<file path="config.mk">
export PLATFORM = ihp-sg13g2
export DESIGN_NAME = timeslice_arbiter
export DESIGN_NICKNAME = d
export VERILOG_FILES = /design/src/rtl/timeslice_arbiter.sv
export SDC_FILE = /design/constraint.sdc
export NUM_CORES = 1
export LEC_CHECK = 0
export ABC_AREA = 1
export BUFFER_PORTS_ARGS = -buffer_cell sg13g2_buf_2
export CAP_MARGIN = 5
export CORE_MARGIN = 35
export CORE_UTILIZATION = 36
export CTS_CLUSTER_SIZE = 4
export DETAILED_ROUTE_END_ITERATION = 6
export SYNTH_ARGS = -nofsm -noshare
export SYNTH_HDL_FRONTEND = slang
export SYNTH_SLANG_ARGS = --single-unit
</file>
<file path="constraint.sdc">
create_clock -name clk_i -period 1.2 [get_ports clk_i]
set_input_delay 0.24 -clock clk_i [delete_from_list [all_inputs] [get_ports clk_i]]
set_output_delay 0.24 -clock clk_i [all_outputs]
set_load 0.01 [all_outputs]
</file>
<file path="src/rtl/timeslice_arbiter.sv">
// ---------------------------------------------------------------------------
// timeslice_arbiter
//
// Round-robin, time-sliced arbiter for one shared counter-based resource.
// Exactly one requester holds the grant at a time. The holder keeps the grant
// until it drops its request, or until its quantum of Quantum cycles expires
// while some other requester is waiting (unless hold_i suppresses preemption).
//
// Ports
//   clk_i        : clock, all state updates on the rising edge
//   rst_ni       : synchronous active-low reset
//   req_i        : per-requester request levels
//   hold_i       : suppresses quantum preemption while high
//   gnt_o        : one-hot grant (all zero when idle), registered
//   gnt_idx_o    : binary index of the grantee, valid while busy_o is high
//   busy_o       : a grant is active; this is also the FSM state view
//                  (0 = IDLE, 1 = GRANT)
//   slice_cnt_o  : cycles elapsed in the current slice, 0..Quantum-1
//   preempt_o    : grant is taken from a still-requesting holder at next edge
//
// Handshake: req_i is a level, not a pulse. A requester keeps its bit high
// for as long as it wants the resource and owns it exactly while its gnt_o
// bit is high; dropping the bit releases the grant at the next edge.
// ---------------------------------------------------------------------------
module timeslice_arbiter #(
    parameter  int NumReq  = 4,
    parameter  int Quantum = 8,
    localparam int IdxW    = $clog2(NumReq),
    localparam int SliceW  = $clog2(Quantum)
) (
    input  logic              clk_i,
    input  logic              rst_ni,
    input  logic [NumReq-1:0] req_i,
    input  logic              hold_i,
    output logic [NumReq-1:0] gnt_o,
    output logic [IdxW-1:0]   gnt_idx_o,
    output logic              busy_o,
    output logic [SliceW-1:0] slice_cnt_o,
    output logic              preempt_o
);

    typedef enum logic {
        IDLE  = 1'b0,
        GRANT = 1'b1
    } state_e;

    localparam logic [SliceW-1:0] SliceLast = SliceW'(Quantum - 1);
    localparam logic [NumReq-1:0] OneHot0   = {{(NumReq-1){1'b0}}, 1'b1};

    state_e              state_q, state_d;
    logic [NumReq-1:0]   gnt_q, gnt_d;
    logic [IdxW-1:0]     idx_q, idx_d;
    logic [IdxW-1:0]     ptr_q, ptr_d;
    logic [SliceW-1:0]   slice_q, slice_d;

    logic [NumReq-1:0]   others;
    logic [NumReq-1:0]   pick_mask;
    logic [IdxW-1:0]     win;
    logic                own_req;
    logic                slice_last;
    logic                do_grant;
    logic                preempt;

    // First set bit of mask searching upward from ptr+1, wrapping modulo NumReq.
    function automatic logic [IdxW-1:0] rr_pick(input logic [NumReq-1:0] mask,
                                                input logic [IdxW-1:0]   ptr);
        logic [IdxW-1:0] pick;
        logic            found;
        int              k;
        pick  = '0;
        found = 1'b0;
        for (int i = 1; i <= NumReq; i++) begin
            k = int'(ptr) + i;
            if (k >= NumReq) k = k - NumReq;
            if (!found && mask[k]) begin
                found = 1'b1;
                pick  = IdxW'(k);
            end
        end
        return pick;
    endfunction

    always_comb begin
        state_d    = state_q;
        gnt_d      = gnt_q;
        idx_d      = idx_q;
        ptr_d      = ptr_q;
        slice_d    = slice_q;
        preempt    = 1'b0;
        do_grant   = 1'b0;

        own_req    = req_i[idx_q];
        others     = req_i;
        others[idx_q] = 1'b0;
        slice_last = (slice_q == SliceLast);

        // While granted the pointer equals the grantee, so searching the other
        // requesters from ptr+1 gives the round-robin successor.
        pick_mask  = (state_q == GRANT) ? others : req_i;
        win        = rr_pick(pick_mask, ptr_q);

        unique case (state_q)
            IDLE: begin
                slice_d = '0;
                if (|req_i) do_grant = 1'b1;
            end
            GRANT: begin
                if (!own_req) begin
                    // Release takes priority over quantum expiry.
                    if (|others) begin
                        do_grant = 1'b1;
                    end else begin
                        state_d = IDLE;
                        gnt_d   = '0;
                        slice_d = '0;
                    end
                end else if (slice_last && (|others) && !hold_i) begin
                    preempt  = 1'b1;
                    do_grant = 1'b1;
                end else begin
                    slice_d = slice_last ? '0 : slice_q + SliceW'(1);
                end
            end
            default: begin
                state_d = IDLE;
                gnt_d   = '0;
                slice_d = '0;
            end
        endcase

        if (do_grant) begin
            state_d = GRANT;
            gnt_d   = OneHot0 << win;
            idx_d   = win;
            ptr_d   = win;
            slice_d = '0;
        end
    end

    always_ff @(posedge clk_i) begin
        if (!rst_ni) begin
            state_q <= IDLE;
            gnt_q   <= '0;
            idx_q   <= '0;
            ptr_q   <= IdxW'(NumReq - 1);
            slice_q <= '0;
        end else begin
            state_q <= state_d;
            gnt_q   <= gnt_d;
            idx_q   <= idx_d;
            ptr_q   <= ptr_d;
            slice_q <= slice_d;
        end
    end

    assign gnt_o       = gnt_q;
    assign gnt_idx_o   = idx_q;
    assign busy_o      = (state_q == GRANT);
    assign slice_cnt_o = slice_q;
    assign preempt_o   = preempt;

endmodule

</file>
# ---- Word level (Yosys, flattened, before mapping)
# Cells that the tools add are included.
dict set report totals {
  regBits 12
  ram_bits 0
  output_inout_bits 11
  input_bits 7
  mem_count 0
  romBits 0
  latch_bits 0
}
dict set report op_classes {
  n_shift 1
  n_bitwise 4
  n_mul 0
  order_cmp 10
  reduce_logical 16
  addsub 9
  div 0
  n_mux 47
  n_eq_ne 5
}
# operator n
set ops {}
lappend ops {{$lt A32 B4 Y1 const B} 4}
lappend ops {{$mux W32} 4}
lappend ops {{$mux W1} 22}
lappend ops {{$mux W4} 5}
lappend ops {{$mux W3} 4}
lappend ops {{$sub A3 B3 Y4 const B} 3}
lappend ops {{$bmux W1 S2} 5}
lappend ops {{$ge A3 B3 Y1 const B} 3}
lappend ops {{$mux W2} 4}
lappend ops {{$reduce_or A4 Y1} 2}
lappend ops {{$add A2 B2 Y3 const B} 2}
lappend ops {{$logic_and A1 B1 Y1} 6}
lappend ops {{$ne A3 B3 Y1 const B} 2}
lappend ops {{$pmux W3 S2} 1}
lappend ops {{$sub A4 B3 Y5 const B} 1}
lappend ops {{$add A2 B3 Y4 const B} 1}
lappend ops {{$and A4 B4 Y4} 1}
lappend ops {{$ge A4 B3 Y1 const B} 1}
lappend ops {{$logic_not A1 Y1} 4}
lappend ops {{$not A4 Y4} 1}
lappend ops {{$shl A1 B2 Y4 const A} 1}
lappend ops {{$add A2 B1 Y3 const B} 1}
lappend ops {{$add A3 B1 Y3 const B} 1}
lappend ops {{$eq A3 B3 Y1 const B} 1}
lappend ops {{other kinds (11)} 12}

# ---- Depth between registers and ports, before layout
# Gate-level depths: netlist of run 1.
dict set report logic_depth {
  depth_word 22
  ltp_mapped 14
  depth_no_buf 14
}

# ---- Least setup slack after synthesis of run 1
# No wires, ideal clock.
dict set report synth_path {
  kind {register -> register}
  start {reg idx_q[0] (netlist: gnt_idx_o[0])}
  end {reg gnt_q[1] (netlist: gnt_o[1])}
  stages_incl_launch_ff 12
  setup_time_ns 0.118
  path_buffers 0
  arrival_ns 1.088
  t_required_ns 1.082
  slack_ns -0.006
  synth_period_minus_slack_ns 1.206
  path_cell_list {dfrbpq_1 nor2_2 inv_1 o21ai_1 nor2_1 nand2_2 a21o_2 nand2_2 inv_1 nor2_2 nand3b_1 nand2_1}
}
dict set report synth_between {
  elab_chain_cells 22
  word_cells_on_any_way 48
  classes_between {2 x order compare; 2 x eq/ne; 1 x shift; 29 x mux; 2 x bitwise; 12 x reduce/logical}
}
# item line
set synth_rtl {}
lappend synth_rtl {{start, declared} 52} ;# logic [IdxW-1:0] idx_q, idx_d;
lappend synth_rtl {{start signal, assigned} 150} ;# idx_q <= idx_d;
lappend synth_rtl {{$lt A2 B3 Y1 (not written as such) / $ge A2 B1 Y1 (equally long branches)} 94} ;# others[idx_q] = 1'b0;
lappend synth_rtl {{$logic_and A1 B1 Y1 (not written as such)} 94}
lappend synth_rtl {{$mux W1 (not written as such)} 94}
lappend synth_rtl {{$demux W1 S2} 94}
lappend synth_rtl {{$not A4 Y4 (no source line)} -}
lappend synth_rtl {{$and A4 B4 Y4 (no source line)} -}
lappend synth_rtl {{$mux W4} 99} ;# pick_mask = (state_q == GRANT) ? others : req_i;
lappend synth_rtl {{$bmux W1 S2} 75} ;# if (!found && mask[k]) begin
lappend synth_rtl {{(+6 left out)} -}
lappend synth_rtl {{$logic_not A1 Y1} 75}
lappend synth_rtl {{$logic_and A1 B1 Y1} 75}
lappend synth_rtl {{$mux W1} 75}
lappend synth_rtl {{$logic_not A1 Y1} 75}
lappend synth_rtl {{$logic_and A1 B1 Y1} 75}
lappend synth_rtl {{$mux W2} 75}
lappend synth_rtl {{$shl A1 B2 Y4} 133} ;# gnt_d = OneHot0 << win;
lappend synth_rtl {{$mux W4} 131} ;# if (do_grant) begin
lappend synth_rtl {{end signal, assigned} 149} ;# gnt_q <= gnt_d;
lappend synth_rtl {{end, declared} 51} ;# logic [NumReq-1:0] gnt_q, gnt_d;
# Parallel ways exist; a longest one is shown, timed or not. The select of a mux whose other input is x is not followed.
# A chain may end at the register's enable or synchronous reset.

# ---- Final worst setup path of run 1
dict set report layout_path {
  start {reg state_q (netlist: busy_o)}
  end {reg gnt_q[3] (netlist: gnt_o[3])}
}
dict set report layout_between {
  elab_chain_cells 16
  word_cells_on_any_way 34
  classes_between {2 x eq/ne; 1 x shift; 22 x mux; 1 x bitwise; 8 x reduce/logical}
}
# item line
set layout_rtl {}
lappend layout_rtl {{start, declared} 50} ;# state_e state_q, state_d;
lappend layout_rtl {{start signal, assigned} 148} ;# state_q <= state_d;
lappend layout_rtl {{$mux W4} 99}
lappend layout_rtl {{$bmux W1 S2} 75}
lappend layout_rtl {{$mux W1 (not written as such) (2 in series)} 75}
lappend layout_rtl {{$mux W1} 75}
lappend layout_rtl {{$logic_not A1 Y1} 75}
lappend layout_rtl {{$logic_and A1 B1 Y1} 75}
lappend layout_rtl {{$mux W1} 75}
lappend layout_rtl {{$logic_not A1 Y1} 75}
lappend layout_rtl {{$logic_and A1 B1 Y1} 75}
lappend layout_rtl {{$mux W1} 75}
lappend layout_rtl {{$logic_not A1 Y1} 75}
lappend layout_rtl {{$logic_and A1 B1 Y1} 75}
lappend layout_rtl {{$mux W2} 75}
lappend layout_rtl {{$shl A1 B2 Y4} 133}
lappend layout_rtl {{$mux W4} 131}
# Parallel ways exist; a longest one is shown, timed or not. The select of a mux whose other input is x is not followed.

==> results of run 1 <==
[cell usage in the layout, fill, tap and decap left out]
| master | n |
|---|---|
| buf_1 | 39 |
| nand2_1 | 30 |
| buf_2 | 27 |
| nand3_1 | 23 |
| inv_1 | 14 |
| nand2_2 | 12 |
| tiehi | 12 |
| dfrbpq_1 | 10 |
| a21oi_1 | 8 |
| nor2_2 | 6 |
| inv_2 | 4 |
| o21ai_1 | 4 |
| nor2b_1 | 4 |
| nor3_1 | 3 |
| nand3b_1 | 3 |
| a21oi_2 | 2 |
| nor3_2 | 2 |
| nor2_1 | 2 |
| dfrbpq_2 | 2 |
| xor2_1 | 1 |
| nor2b_2 | 1 |
| a21o_2 | 1 |
| nor4_1 | 1 |
| nand2b_1 | 1 |
| nand4_1 | 1 |
| buf_8 | 1 |
[through the flow]
step,cell area (um^2),power (mW)
2_1_floorplan,1715,1.364
3_3_place_gp,2083,1.654
3_5_place_dp,2083,1.688
4_1_cts,2239,1.949
5_1_grt,2317,2.151
6_report,2317,1.987
[state kept, by name (all words and copies together) (netlist names)]
name / flops
ptr_q: 2
gnt_o: 4
gnt_idx_o: 2
slice_cnt_o: 3
busy_o: 1
[final cells by class]
| type | instances | area share (%) |
|---|---|---|
| Multi-Input combinational cell | 105 | 42.36 |
| Sequential cell | 12 | 25.53 |
| Timing Repair Buffer | 63 | 22.32 |
| Inverter | 18 | 4.542 |
| Tie cell | 12 | 3.759 |
| Clock buffer | 4 | 1.488 |
[cells by family (layout without fill, tap and decap cells)]
group                     after synthesis  count (layout)  share of synthesized area (%)
and+or+nand+nor                        89              89                          46.33
DFF                                    12              12                          36.00
AOI/OAI and AO/OA                      15              15                          8.667
buffers and inverters                  19              85                          7.667
other                                   1              12                         0.4444
xor gates and xnor gates                1               1                         0.8889
[layer usage]
layer / track usage, % / wire length (um) / up-vias / part of all wire [%]
Metal5: 0 / 0 / - / 0
Metal4: 0 / 72 / 0 / 1.9
Metal3: 4.112 / 1588 / 18 / 42
Metal2: 6.366 / 2145 / 432 / 56
Metal1: - / - / 601 / -
[final timing paths]
| path | to | slack, ns | start | cells past startpoint |
|---|---|---|---|---|
| max reg2reg | gnt_o[3] | -0.08 | busy_o | 11 |
| min | gnt_o[0] | 0.24 | rst_ni | 2 |
| min reg2reg | slice_cnt_o[0] | 0.30 | slice_cnt_o[0] | 1 |
| max | gnt_o[3] | -0.08 | busy_o | 11 |
[timing repair]
item                                    4_1_cts  5_1_grt
endpoints found under the setup margin       12       12
pin swaps                                     9        9
resized for setup                            19        5
setup buffers                                 7        7
cloned                                        0        0
[power groups by stage]
stage / Sequential, mW / Combinational, mW / Clock, mW
4_1_cts: 0.728 / 1.07 / 0.148
2_1_floorplan: 0.749 / 0.615 / 0
5_1_grt: 0.735 / 1.25 / 0.166
6_report: 0.727 / 1.12 / 0.144
3_3_place_gp: 0.736 / 0.918 / 0
3_5_place_dp: 0.740 / 0.948 / 0
==> run summary, run 1 <==
total number of vias -> 1051
Critical Path AT -> 1.34 ns
total placed cells including tap cells -> 196
count leader, synth -> nand2_1
worst setup slack after layout -> -0.08439 ns
biggest area consumer among synthesized cells -> dfrbpq_1
global-route usage over all layers -> 2.561%
Area Growth Syn to Fin -> 41.89%
wire per inst -> 17.79 um
maximum capacitance violations -> 0
ant diodes -> 0
drt first pass iters -> 4
final cell count without fillers -> 214
CP max stage delay -> 0.24 ns
clock buffer depth -> 2
final WL -> 3806 um
Final Wtd Congestion -> 0.5040
PD cells -> 857.5 mW/mm^2
core area -> 0.004318 mm^2
row count -> 17
clock-pin slew on the worst setup and hold paths -> 0.07 ns
clk_skew -> 0.002703 ns
Synth Instances -> 137
achievable frequency -> 0.7786 GHz
CTS H-tree depth -> 1
crit share post-route -> 107.0%
Req. time, crit path -> 1.26 ns
startpoint type of the worst setup path -> flop
CP dominant cell by count -> inv_1
Top FF cell, synth -> dfrbpq_1
Clk Latency, worst-skew pair -> 0.17 ns
Setup Viol. Count Final -> 12
grt total ovfl -> 0
Total Neg Setup Slack -> -0.6387 ns
Clock power frac -> 7.2%
Top delay family on crit path -> simple AND/OR/NAND/NOR gates
Mean Syn Cell Area -> 11.92 um^2
Starting Density -> 37.82%
crit path kind -> flop to flop
Vias/cell -> 4.911
worst-margin pin slew -> 0.1474 ns
Hold Vio Cnt, Final -> 0
ratio of cells with drive above 1 in the final layout -> 27.10%
detailed placer's ending HPWL -> 3105 um
CTS tree -> done
Critical Path Sink Type -> flop
number of nets in the layout -> 222
first-pass GRT wire length -> 5846 um
Max rail drop VDD -> 0.008848 V
Clock Sinks -> 12
max-fanout violation count -> 0
slowest CP cell -> dfrbpq_1
YS warnings -> 1
HP Class -> input port to flop
distinct cell type count after synthesis -> 20
PortBufs -> 17
Sequential cell area -> 591.5 um^2
Seq/Total Area, Yosys -> 36.00%
Die Wd -> 137.4 um
Antenna Nets Post-Route -> 0
Slew headroom -> 94.12%
initial antenna violation count -> 0
Period minus WS final -> 1.284 ns
CTS Hold Bufs -> 0
Net Sw Frac -> 38.04%
worst hold slack -> 0.2364 ns
Synth top area share -> 36.00%
chip height -> 137.4 um
Comb pwr share -> 56.2%
die footprint -> 0.01887 mm^2
Synth top cells by count -> 39 x nand2_1, 23 x nand3_1, 16 x inv_1, 12 x dfrbpq_1, 10 x a21oi_1
status -> finished, violations left
top cells by area in the synthesized netlist -> dfrbpq_1 36%, nand2_1 17%, nand3_1 13%, a21oi_1 5.6%, inv_1 5.3%
failing checks -> negative setup slack
Place WS -> -0.1375 ns
pin count of the biggest net entering global routing -> 9
Residual DRC -> 0
CP Buf/Inv Count -> 5
fin util -> 53.66%
total I/O pin count -> 18
number of fill cells -> 298
P_leak -> 129.4 nW
CP cell instances -> buf_2 > inv_1 > nor3_1 > inv_1 > a21o_2 > nand2_2 > buf_1 > inv_2 > nor2_2 > nand3_1 > nand2_1
Initial DRC Count -> 43
critical-path maximum fanout -> 6
Reg power frac -> 36.6%
clk root buf -> buf_2
cell internal pwr -> 1.231 mW
Multi-input gate area -> 981.6 um^2
# Taps -> 0
vias in the first global route -> 1029
synthesis-stage register bit count -> 12
CTS Buf Count -> 3
max-slew violation total from the final report -> 0
synthesized cell area -> 0.001633 mm^2
unrepaired setup endpoints after global routing -> true
Switch Pwr -> 755.8 uW
Note: power is estimated with default switching activity, not from simulation.
==> run 2, diff against run 1 <==
==> constraint.sdc (replaced) <==
create_clock -name clk_i -period 1.2 [get_ports clk_i]
set_input_delay 0.06 -clock clk_i [delete_from_list [all_inputs] [get_ports clk_i]]
set_output_delay 0.06 -clock clk_i [all_outputs]
set_load 0.01 [all_outputs]
==> run 2 against run 1 <==
The flow still finishes with violations (negative setup slack). Via count up 8.1%. Cell count is 1.9% higher. Fmax decreased by 5.7%. Sequential share of layout area fell by 0.10 points. Non-clock buffer count rose by 4. Combinational power hardly changed. Cell area increased by 0.70%. Register-to-register slack worse by 0.08 ns. Critical path depth is the same. Highest routed layer unchanged. Critical path type unchanged.
==> run summary, run 2 (synthesized netlist as in run 1, its figures left out) <==
grt total ovfl -> 0 (unchanged)
Place WS -> -0.1343 ns (was -0.1375 ns)
commonest non-fill, non-tap cell in the layout -> buf_1 (unchanged)
Die Wd -> 137.4 um (unchanged)
PortBufs -> 17 (unchanged)
max-fanout violation count -> 0 (unchanged)
die footprint -> 0.01887 mm^2 (unchanged)
failing checks -> negative setup slack (unchanged)
worst-margin pin slew -> 0.1819 ns (was 0.1474 ns)
Post-DP Area -> 0.002063 mm^2 (was 0.002083 mm^2)
PD cells -> 852.6 mW/mm^2 (was 857.5 mW/mm^2)
clk_skew -> 0.001434 ns (was 0.002703 ns)
Setup Viol. Count Final -> 11 (was 12)
initial antenna violation count -> 0 (unchanged)
P_leak -> 135.3 nW (was 129.4 nW)
worst hold slack -> 0.06384 ns (was 0.2364 ns)
unrepaired setup endpoints after global routing -> true (unchanged)
max-slew violation total from the final report -> 0 (unchanged)
row count -> 17 (unchanged)
detailed placer's ending HPWL -> 3201 um (was 3105 um)
CTS Hold Bufs -> 0 (unchanged)
Critical Path Sink Type -> flop (unchanged)
max reg flops -> 4 (unchanged)
Starting Density -> 37.82% (unchanged)
Total Power -> 1.989 mW (was 1.987 mW)
total placed cells including tap cells -> 194 (was 196)
clk root buf -> buf_2 (unchanged)
Clk Latency, worst-skew pair -> 0.17 ns (about the same)
Multi-input gate area -> 988.8 um^2 (was 981.6 um^2)
Max rail drop VDD -> 0.01149 V (was 0.008848 V)
final WL -> 4105 um (was 3806 um)
crit path kind -> flop to flop (unchanged)
core area -> 0.004318 mm^2 (unchanged)
CTS Buf Count -> 3 (unchanged)
Antenna Nets Post-Route -> 0 (unchanged)
clock buffer depth -> 2 (unchanged)
global-route usage over all layers -> 2.689% (was 2.561%)
Vias/cell -> 5.211 (was 4.911)
CTS tree -> done (unchanged)
HP Class -> input port to flop (unchanged)
first-pass GRT wire length -> 6112 um (was 5846 um)
Sequential cell area -> 593.3 um^2 (was 591.5 um^2)
Initial DRC Count -> 39 (was 43)
Req. time, crit path -> 1.24 ns (was 1.26 ns)
wire per inst -> 18.83 um (was 17.79 um)
Period minus WS final -> 1.363 ns (was 1.284 ns)
CTS H-tree depth -> 1 (unchanged)
most frequent cells in the layout -> 46 x buf_1, 26 x nand2_1, 25 x buf_2, 23 x nand3_1, 16 x nand2_2 (was 39 x buf_1, 30 x nand2_1, 27 x buf_2, 23 x nand3_1, 14 x inv_1)
Layout Cell Area excl Fill -> 0.002333 mm^2 (was 0.002317 mm^2)
Final Wtd Congestion -> 0.5032 (was 0.5040)
number of nets in the layout -> 226 (was 222)
chip height -> 137.4 um (unchanged)
# Taps -> 0 (unchanged)
critical-path maximum fanout -> 8 (was 6)
crit share post-route -> 113.5% (was 107.0%)
clock-pin slew on the worst setup and hold paths -> 0.07 ns (about the same)
status -> finished, violations left (unchanged)
total I/O pin count -> 18 (unchanged)
maximum capacitance violations -> 0 (unchanged)
ant diodes -> 0 (unchanged)
vias in the first global route -> 1050 (was 1029)
total number of vias -> 1136 (was 1051)
Clock Sinks -> 12 (unchanged)
Slew headroom -> 92.74% (was 94.12%)
number of fill cells -> 258 (was 298)
ratio of cells with drive above 1 in the final layout -> 27.06% (was 27.10%)
startpoint type of the worst setup path -> flop (unchanged)
pin count of the biggest net entering global routing -> 9 (unchanged)
final cell count without fillers -> 218 (was 214)
achievable frequency -> 0.7339 GHz (was 0.7786 GHz)
drt first pass iters -> 4 (unchanged)
Hold Vio Cnt, Final -> 0 (unchanged)
Critical Path AT -> 1.40 ns (was 1.34 ns)
Residual DRC -> 0 (unchanged)
worst setup slack after layout -> -0.1625 ns (was -0.08439 ns)
Area Growth Syn to Fin -> 42.89% (was 41.89%)
## run 2: cell count changes in the layout (fill, tap and decap cells not counted), sizes merged
cell  change
buf       +4
## run 2: worst paths after layout
path | slack (ns) | endpoint | depth (start not counted) | from
setup / recovery | -0.16 | slice_cnt_o[2] | 11 | gnt_idx_o[1]
hold / removal | 0.06 | gnt_o[0] | 2 | rst_ni
setup reg to reg | -0.16 | slice_cnt_o[2] | 11 | gnt_idx_o[1]
hold reg to reg | 0.32 | gnt_o[3] | 2 | gnt_o[3]
## run 2: area by class of cell
class | instances | area share (%)
Multi-Input combinational cell | 105 | 42.38
Sequential cell | 12 | 25.43
Timing Repair Buffer | 67 | 22.55
Inverter | 18 | 4.432
Tie cell | 12 | 3.733
Clock buffer | 4 | 1.477
## run 2: critical path, stage by stage, from the launching register on
cell and delay, ns:
dfrbpq_2 0.24, nor2_2 0.10, inv_1 0.05, o21ai_1 0.11, nor2_2 0.07, nand2_2 0.03
a21o_2 0.11, nand2_2 0.09, nor2_2 0.08, nand3b_1 0.14, buf_2 0.12, nor3_2 0.08
## run 2: where the power goes
part	total, mW	internal (mW)	switching, mW
sequential	0.729	0.673	0.0560
combinational	1.11	0.492	0.623
clock	0.145	0.0595	0.0856
total	1.99	1.22	0.764
## run 2: stage by stage
stage | utilization [%] | TNS, ns
final | 54.03 | -0.9728
after detailed placement | 47.77 | -0.9650
after floorplan | - | 0
after global placement | 47.77 | -0.4475
after global routing | 54.03 | -2.029
after CTS | 52.06 | -0.7110
## run 2: metal layers
layer	global-route usage (%)	wire length (um)
Metal5	0	0
Metal3	4.112	1744
Metal4	0	89
Metal2	6.944	2271
## run 2: repair_timing
item / 4_1_cts / 5_1_grt
gates cloned: 0 / 0
setup endpoints to repair: 11 / 11
setup buffers: 13 / 9
gates resized for setup: 18 / 10
pin swaps: 13 / 18
